`config.mk`:
```
export PLATFORM = asap7
export DESIGN_NAME = gpr_file_flat
export DESIGN_NICKNAME = d
export VERILOG_FILES = /design/src/rtl/gpr_pkg.sv /design/src/rtl/gpr_if.sv /design/src/rtl/gpr_scoreboard.sv /design/src/rtl/gpr_file.sv /design/src/flat_wrapper.sv
export SDC_FILE = /design/constraint.sdc
export NUM_CORES = 2
export LEC_CHECK = 0
export ABC_CLOCK_PERIOD_IN_PS = 1360
export BUFFER_PORTS_ARGS = -buffer_cell BUFx2_ASAP7_75t_R
export CAP_MARGIN = 0
export CORE_AREA = 1 1 57.2 57.4
export CORNER = WC
export CTS_BUF_LIST = BUFx2_ASAP7_75t_R BUFx4_ASAP7_75t_R BUFx8_ASAP7_75t_R
export DETAILED_ROUTE_END_ITERATION = 10
export DIE_AREA = 0 0 58.2 58.4
export GPL_TIMING_DRIVEN = 0
export HOLD_SLACK_MARGIN = 6.0
export PLACE_DENSITY = 0.79
export REMOVE_ABC_BUFFERS = 1
export SKIP_CTS_REPAIR_TIMING = 1
export SYNTH_ARGS = -nofsm -noshare
export SYNTH_HDL_FRONTEND = slang
export SYNTH_SLANG_ARGS = --single-unit
```
`constraint.sdc`:
```
# times in ps, capacitances in fF
create_clock -name clk -period 1360 [get_ports clk]
set_input_delay 136 -clock clk [delete_from_list [all_inputs] [get_ports clk]]
set_output_delay 136 -clock clk [all_outputs]
set_load 0.5 [all_outputs]
```
`src/rtl/gpr_pkg.sv`:
```
// Shared defaults and types for the integer register file with pending-write scoreboard.
package gpr_pkg;

   localparam int GPR_XLEN = 64;
   localparam int GPR_NREG = 32;
   localparam int GPR_NRD  = 2;
   localparam int GPR_AW   = $clog2(GPR_NREG);

   typedef logic [GPR_AW-1:0]   gpr_addr_t;
   typedef logic [GPR_XLEN-1:0] gpr_data_t;

   localparam gpr_data_t GPR_ZERO = '0;

endpackage

```
`src/rtl/gpr_if.sv`:
```
// Register-file bus: operand reads with busy flags, destination issue, writeback.
interface gpr_if
   import gpr_pkg::*;
#(
   parameter int XLEN = GPR_XLEN,
   parameter int NREG = GPR_NREG,
   parameter int NRD  = GPR_NRD
);

   localparam int AW = $clog2(NREG);

   logic [NRD-1:0][AW-1:0]   rd_addr;
   logic [NRD-1:0][XLEN-1:0] rd_data;
   logic [NRD-1:0]           rd_busy;
   logic                     iss_valid;
   logic [AW-1:0]            iss_addr;
   logic                     we;
   logic [AW-1:0]            wr_addr;
   logic [XLEN-1:0]          wr_data;
   logic [AW:0]              busy_cnt;

   // Decode/writeback side drives addresses and commands.
   modport master (
      output rd_addr, iss_valid, iss_addr, we, wr_addr, wr_data,
      input  rd_data, rd_busy, busy_cnt
   );

   modport slave (
      input  rd_addr, iss_valid, iss_addr, we, wr_addr, wr_data,
      output rd_data, rd_busy, busy_cnt
   );

endinterface

```
`src/rtl/gpr_scoreboard.sv`:
```
// Pending-write scoreboard: per-register busy bits, incremental busy count, per-port lookup.
// With GPR_BYPASS_EN defined, a same-cycle writeback clears the reported busy flag.
module gpr_scoreboard
   import gpr_pkg::*;
#(
   parameter  int NREG = GPR_NREG,
   parameter  int NRD  = GPR_NRD,
   localparam int AW   = $clog2(NREG)
) (
   input  logic                   clk,
   input  logic                   rst_n,
   input  logic                   iss_valid_i,
   input  logic [AW-1:0]          iss_addr_i,
   input  logic                   we_i,
   input  logic [AW-1:0]          wr_addr_i,
   input  logic [NRD-1:0][AW-1:0] rd_addr_i,
   output logic [NRD-1:0]         rd_busy_o,
   output logic [AW:0]            busy_cnt_o
);

   logic            iss_en;
   logic            wr_en;
   logic [NREG-1:0] busy_vec;
   logic            set_new;
   logic            clr_old;
   logic [AW:0]     busy_cnt_q;
   logic [AW:0]     busy_cnt_d;

   assign iss_en = iss_valid_i && (iss_addr_i != '0);
   assign wr_en  = we_i && (wr_addr_i != '0);

   assign busy_vec[0] = 1'b0;

   genvar gi;
   for (gi = 1; gi < NREG; gi++) begin : g_busy
      logic busy_q;
      logic busy_d;

      // Issue is applied last so a new producer wins over a retiring one.
      always_comb begin
         busy_d = busy_q;
         if (wr_en && (wr_addr_i == AW'(gi))) busy_d = 1'b0;
         if (iss_en && (iss_addr_i == AW'(gi))) busy_d = 1'b1;
      end

      always_ff @(posedge clk or negedge rst_n) begin
         if (!rst_n) busy_q <= 1'b0;
         else        busy_q <= busy_d;
      end

      assign busy_vec[gi] = busy_q;
   end

   assign set_new = iss_en && !busy_vec[iss_addr_i];
   assign clr_old = wr_en && busy_vec[wr_addr_i] &&
                    !(iss_en && (iss_addr_i == wr_addr_i));

   always_comb begin
      busy_cnt_d = busy_cnt_q;
      unique case ({set_new, clr_old})
         2'b10:   busy_cnt_d = busy_cnt_q + 1'b1;
         2'b01:   busy_cnt_d = busy_cnt_q - 1'b1;
         default: busy_cnt_d = busy_cnt_q;
      endcase
   end

   always_ff @(posedge clk or negedge rst_n) begin
      if (!rst_n) busy_cnt_q <= '0;
      else        busy_cnt_q <= busy_cnt_d;
   end

   assign busy_cnt_o = busy_cnt_q;

   for (gi = 0; gi < NRD; gi++) begin : g_rd
`ifdef GPR_BYPASS_EN
      logic wr_hit;
      logic iss_hit;
      assign wr_hit  = wr_en && (wr_addr_i == rd_addr_i[gi]);
      assign iss_hit = iss_en && (iss_addr_i == rd_addr_i[gi]);
      // A colliding issue keeps the pre-edge busy state visible.
      assign rd_busy_o[gi] = (wr_hit && !iss_hit) ? 1'b0 : busy_vec[rd_addr_i[gi]];
`else
      assign rd_busy_o[gi] = busy_vec[rd_addr_i[gi]];
`endif
   end

endmodule

```
`src/rtl/gpr_file.sv`:
```
// Integer register file (x0 hardwired to zero) with zero-latency read ports and busy scoreboard.
// Define GPR_BYPASS_EN to forward same-cycle writeback data onto matching read ports.
module gpr_file
   import gpr_pkg::*;
#(
   parameter  int XLEN = GPR_XLEN,
   parameter  int NREG = GPR_NREG,
   parameter  int NRD  = GPR_NRD,
   localparam int AW   = $clog2(NREG)
) (
   input  logic clk,
   input  logic rst_n,
   gpr_if.slave bus
);

   logic            wr_en;
   logic [XLEN-1:0] rf_view [NREG];

   assign wr_en      = bus.we && (bus.wr_addr != '0);
   assign rf_view[0] = '0;

   genvar gi;
   for (gi = 1; gi < NREG; gi++) begin : g_reg
      logic [XLEN-1:0] reg_q;
      logic [XLEN-1:0] reg_d;

      always_comb begin
         reg_d = reg_q;
         if (wr_en && (bus.wr_addr == AW'(gi))) reg_d = bus.wr_data;
      end

      always_ff @(posedge clk or negedge rst_n) begin
         if (!rst_n) reg_q <= '0;
         else        reg_q <= reg_d;
      end

      assign rf_view[gi] = reg_q;
   end

   for (gi = 0; gi < NRD; gi++) begin : g_rdp
`ifdef GPR_BYPASS_EN
      assign bus.rd_data[gi] = (wr_en && (bus.wr_addr == bus.rd_addr[gi])) ?
                               bus.wr_data : rf_view[bus.rd_addr[gi]];
`else
      assign bus.rd_data[gi] = rf_view[bus.rd_addr[gi]];
`endif
   end

   gpr_scoreboard #(
      .NREG (NREG),
      .NRD  (NRD)
   ) u_sb (
      .clk         (clk),
      .rst_n       (rst_n),
      .iss_valid_i (bus.iss_valid),
      .iss_addr_i  (bus.iss_addr),
      .we_i        (bus.we),
      .wr_addr_i   (bus.wr_addr),
      .rd_addr_i   (bus.rd_addr),
      .rd_busy_o   (bus.rd_busy),
      .busy_cnt_o  (bus.busy_cnt)
   );

endmodule

```
`src/flat_wrapper.sv`:
```
// flat-port wrapper written by rule: the top's interface ports become plain ports
module gpr_file_flat import gpr_pkg::*;
#(
   parameter  int XLEN = GPR_XLEN,
   parameter  int NREG = GPR_NREG,
   parameter  int NRD  = GPR_NRD,
   localparam int AW   = $clog2(NREG)
)
  (clk, rst_n, bus_rd_addr, bus_iss_valid, bus_iss_addr, bus_we, bus_wr_addr, bus_wr_data, bus_rd_data, bus_rd_busy, bus_busy_cnt);
  gpr_if #(.XLEN(XLEN), .NREG(NREG), .NRD(NRD)) bus_i ();
  input  logic clk;
  input  logic rst_n;
  input wire logic [$bits(bus_i.rd_addr)-1:0] bus_rd_addr;
  input wire logic [$bits(bus_i.iss_valid)-1:0] bus_iss_valid;
  input wire logic [$bits(bus_i.iss_addr)-1:0] bus_iss_addr;
  input wire logic [$bits(bus_i.we)-1:0] bus_we;
  input wire logic [$bits(bus_i.wr_addr)-1:0] bus_wr_addr;
  input wire logic [$bits(bus_i.wr_data)-1:0] bus_wr_data;
  output wire logic [$bits(bus_i.rd_data)-1:0] bus_rd_data;
  output wire logic [$bits(bus_i.rd_busy)-1:0] bus_rd_busy;
  output wire logic [$bits(bus_i.busy_cnt)-1:0] bus_busy_cnt;
  assign bus_i.rd_addr = bus_rd_addr;
  assign bus_i.iss_valid = bus_iss_valid;
  assign bus_i.iss_addr = bus_iss_addr;
  assign bus_i.we = bus_we;
  assign bus_i.wr_addr = bus_wr_addr;
  assign bus_i.wr_data = bus_wr_data;
  assign bus_rd_data = bus_i.rd_data;
  assign bus_rd_busy = bus_i.rd_busy;
  assign bus_busy_cnt = bus_i.busy_cnt;
  gpr_file #(.XLEN(XLEN), .NREG(NREG), .NRD(NRD)) u_core (.clk(clk), .rst_n(rst_n), .bus(bus_i));
endmodule
```
# Word-level counts from Yosys, hierarchy flattened
# Cells that the tools add are included.
[word_totals] word_cells=319 ff_bits=2021
[op_classes] n_mux=77 n_reduce_logical=104 order_cmp=6 n_bitwise=2 n_addsub=2 n_eq_ne=65
[op_table] cell="$bmux W64 S5" count=2
[op_table] cell="$mux W64" count=4
[op_table] cell="$eq A5 B5 Y1 const B" count=32
[op_table] cell="$eq A5 B4 Y1 const B" count=16
[op_table] cell="$logic_and A1 B1 Y1" count=68
[op_table] cell="$mux W1" count=66
[op_table] cell="$reduce_bool A2 Y1" count=32
[op_table] cell="$eq A5 B3 Y1 const B" count=8
[op_table] cell="$lt A5 B6 Y1 const B" count=4
[op_table] cell="$bmux W1 S5" count=4
[op_table] cell="$eq A5 B2 Y1 const B" count=4
[op_table] cell="$ge A6 B6 Y1 const B" count=2
[op_table] cell="$not A5 Y6" count=2
[op_table] cell="$pmux W6 S2" count=1
[op_table] cell="$eq A5 B1 Y1 const B" count=2
[op_table] cell="$reduce_bool A5 Y1" count=2
[op_table] cell="$add A6 B1 Y6 const B" count=1
[op_table] cell="$sub A6 B1 Y6 const B" count=1
[op_table] cell="$eq A5 B5 Y1" count=1
[op_table] cell="$eq A2 B1 Y1 const B" count=1
[op_table] cell="$eq A2 B2 Y1 const B" count=1
[op_table] cell="$logic_not A1 Y1" count=2

# Longest topological paths before layout
[logic_depth] word_depth=7 mapped_depth=12 mapped_depth_nobuf=10

# By module
# A second synthesis with hierarchy kept.
[hier_totals] cells_unflattened=14167 area_unflattened_um2=1878.108
[modules_own_cells] mod="gpr_file" cells_per_inst=13742 area_per_inst_um2=1828.026 instances=1
[modules_own_cells] mod="gpr_scoreboard" cells_per_inst=425 area_per_inst_um2=50.082 instances=1

# Worst setup path before layout
# Ideal clock, no wire load.
[synth_timing] path_type="input-to-output" start="input port bus_rd_addr[6]" end="output port bus_rd_data[100]" n_path_buf=5 path_stages=10 arrival_ps=537.0 slack_ps=687.0 path_cell_list="BUFx2 > BUFx3 > INVx1 > BUFx2 > BUFx2 > BUFx2 > AOI21x1 > OR3x1 > OA21x2 > OA21x2"
[synth_via] elab_chain_cells=4
[synth_rtl] element="from (decl)" line="flat_wrapper.sv:13" rtl="input wire logic [$bits(bus_i.rd_addr)-1:0] bus_rd_addr;"
[synth_rtl] element="$not A5 Y6 (implied by the code)" line="gpr_file.sv:45" rtl="assign bus.rd_data[gi] = rf_view[bus.rd_addr[gi]];"
[synth_rtl] element="$bmux W64 S5" line="gpr_file.sv:45"
[synth_rtl] element="$mux W64 (implied by the code) (2 in series)" line="gpr_file.sv:45"
[synth_rtl] element="to (decl)" line="flat_wrapper.sv:19" rtl="output wire logic [$bits(bus_i.rd_data)-1:0] bus_rd_data;"
# No other way between the ends. The select of a mux whose other input is x is not followed.

# Worst setup path after layout
[layout_timing] start="input port bus_rd_addr[1]" end="output port bus_rd_data[62]"
# Same word-level chain as after synthesis.

==> impl_metrics.ini <==
[grt]
grt_max_degree = 78
grt_pass1_vias = 127900
grt_pass1_wl_mm = 75.51
grt_overflow = 0
grt_usage_pct = 17.60

[clock_tree]
cts_buffers = 265
clock_path_buffers = 4
cts_max_level = 5
cts.sinks = 2021
root_buffer = BUFx8
cts_tree = built
clk_pin_slew_ps = 21
clk_latency_ps = 188

[floorplan]
fp-row-count = 208
die_h_um = 58.40
die_width_um = 58.20
ioPinCount = 224
die_area_mm2 = 0.003399
start_util_pct = 59.77
core-area_mm2 = 0.003154

[placement]
dp_slack_ps = 215.0
portBuffers = 223
place_hpwl_mm = 34.16
gp_congestion = 0.5497
dpl_cell_area_mm2 = 0.002059

[yosys]
ys_ff_latch = 2021
synth.distinct_cells = 33
syn_avg_cell_area_um2 = 0.1272
yosysWarnings = 1
yosysSeqAreaShare_pct = 40.64
yosys.area.top_type = DFFASRHQNx1
synth_area_leaders = DFFASRHQNx1 41%, AO21x1 16%, NOR2x1 9.3%
synth.top_cell.area_share_pct = 40.64
synthCells = 14820
netlist_area_mm2 = 0.001885

[timing]
finalSetupViolations = 0
fin_crit_ps = 1216
slew_violations = 0
final.setup_skew_ps = 8.141
hold_violations = 0
worst_pin_slew_ps = 253.7
fin_tns_setup_ps = 0
rsz0062_at_grt = false
max_clock_freq_mhz = 822.1
maxSlewHeadroom_pct = 20.71
worst_hold_slack_ps = 25.34
fin_crit_sh_pct = 89.44
setup_slack_ps = 143.6

[final_layout]
diodes = 0
nFillCells = 16130
area_growth_pct = 12.66
fin_nets = 16500
drive_above_1_share_pct = 22.79
final_cell_area_mm2 = 0.002124

[drt]
wl_per_cell_um = 3.007
drt_first_pass_iters = 6
drt_wl_total_mm = 51.70
drc = 0
num_vias = 147700
vias_per_cell = 8.592
ant_nets = 0
drtIter0Drc = 4494

[power]
p_total_mw = 4.777
max-vdd-ir-drop_mv = 1.099
power_density_mw_per_mm2 = 2250
leakagePower_nw = 22170

[setup_path]
cp-start-kind = primary input
worstSetupPathType = primary input to output port
cp_max_fo = 74
cp-end-kind = output port
r2r_slack_ps = 720
cp_data_required_time_ps = 1224
crit_arrival_ps = 1080

[min_path]
hold_class = primary input to asynchronous set/reset pin

[job]
maxCapViolCount = 0

[run_status]
status = finished, final reports clean
## path summary, 6_finish.rpt
path                       cells after the start                                        end                                      start
setup / recovery                              15                            bus_rd_data[62]                             bus_rd_addr[1]
hold / removal                                 4     u_core.g_reg[21].reg_q[62]$_DFFE_PN0P_                                      rst_n
setup reg to reg                              10      u_core.u_sb.busy_cnt_o[4]$_DFFE_PN0P_  u_core.u_sb.g_busy[10].busy_q$_DFFE_PN0P_
hold reg to reg                                1  u_core.u_sb.g_busy[12].busy_q$_DFFE_PN0P_  u_core.u_sb.g_busy[12].busy_q$_DFFE_PN0P_
max in group asynchronous                      9     u_core.g_reg[20].reg_q[23]$_DFFE_PN0P_                                      rst_n
min in group clk                               3  u_core.u_sb.g_busy[12].busy_q$_DFFE_PN0P_                            bus_iss_addr[4]
## synth_stat cells, drive strengths merged
cell and count:
OR3 792, AND4 3, OR5 2, OA211 1201
AO33 1, OR4 3, OAI22 15, AND2 942
FA 1, BUF 1538, NOR2 1995, OR2 3
OA21 342, AOI21 69, XOR2 5, NAND2 1345
AO32 15, DFFASRHQN 2021, TIEHI 1, AO21 3349
AND3 404, AO221 2, OAI21 132, INV 634
XNOR2 5
## worst max-delay path, stage by stage
cell and delay [ps]:
BUFx8 44, BUFx24 61, BUFx24 63, BUFx24 81, BUFx24 64, INVx4 67
BUFx16f 57, BUFx16f 41, BUFx16f 46, OA211x2 81, OR3x1 47, AO21x1 34
OA21x2 26, OA21x2 37, BUFx2 29
## cell families (layout without fill, tap and decap cells)
family                     count (synthesis)  after routing  synth area share, %
AOI/OAI and AO/OA                       5126           5126                26.30
adders and majority gates                  1              1              0.01083
DFF                                     2021           2021                40.64
other                                      1           2021             0.002320
and+or+nand+nor                         5489           5489                25.49
xor gates and xnor gates                  10             10              0.08740
buffers and inverters                   2172           1901                7.463
## through the flow
step	instances	utilization [%]
floorplan	15300	-
global placement	16150	60.08
detailed placement	16770	65.27
CTS	17190	67.32
global route	17200	67.33
finish	17200	67.33
## metal layers
layer	vias to the layer above	routed length [um]	global-route usage [%]
M1	51190	-	-
M2	80200	14690	42.27
M3	15040	24990	36.05
M4	1283	10510	4.947
M5	28	1499	3.289
M6	4	14	0
M7	-	3	0
## placed cells by master (no fill, tap or decap), types with 5 or more instances in the layout
master       synthesis  routed
AO21x1            3349    3349
DFFASRHQNx1       2021    2021
TIEHIx1              1    2021
NOR2x1            1995    1995
NAND2x1           1343    1343
OA211x2           1201    1201
AND2x2             941     941
OR3x1              792     792
INVx1              633     623
AND3x1             404     404
OA21x2             342     342
BUFx8                0     339
BUFx2             1528     298
BUFx6f               2     166
BUFx12f              3     133
OAI21x1            132     132
BUFx24               0     110
BUFx16f              0      91
BUFx12               0      84
AOI21x1             69      69
BUFx10               0      31
AO32x1              15      15
OAI22x1             15      15
INVx4                0      10
INVx2                1       7
INVx3                0       7
XOR2x2               5       5
## registers in the layout (all words and copies together), names as in the netlist
| signal | count |
|---|---|
| u_core.g.reg_q | 1984 |
| u_core.u_sb.g_busy.busy_q | 31 |
| u_core.u_sb.busy_cnt_o | 6 |
## power by group
group	internal, mW	switching, mW	total [mW]
clock network	0.688	0.503	1.19
registers	1.71	0.326	2.04
logic	0.891	0.633	1.54
## area by class of cell
type	instances	area (um2)	area share (%)
multi-input cells	10630	978.1	46.06
flip-flops and latches	2021	766.1	36.08
repair buffers	841	179.8	8.468
tie cells	2021	88.40	4.163
clock buffers	413	63.79	3.004
inverters	634	28.18	1.327
well taps	626	18.25	0.8596
clock inverters	13	0.8602	0.04051
Power figures use the tool's default switching activity.
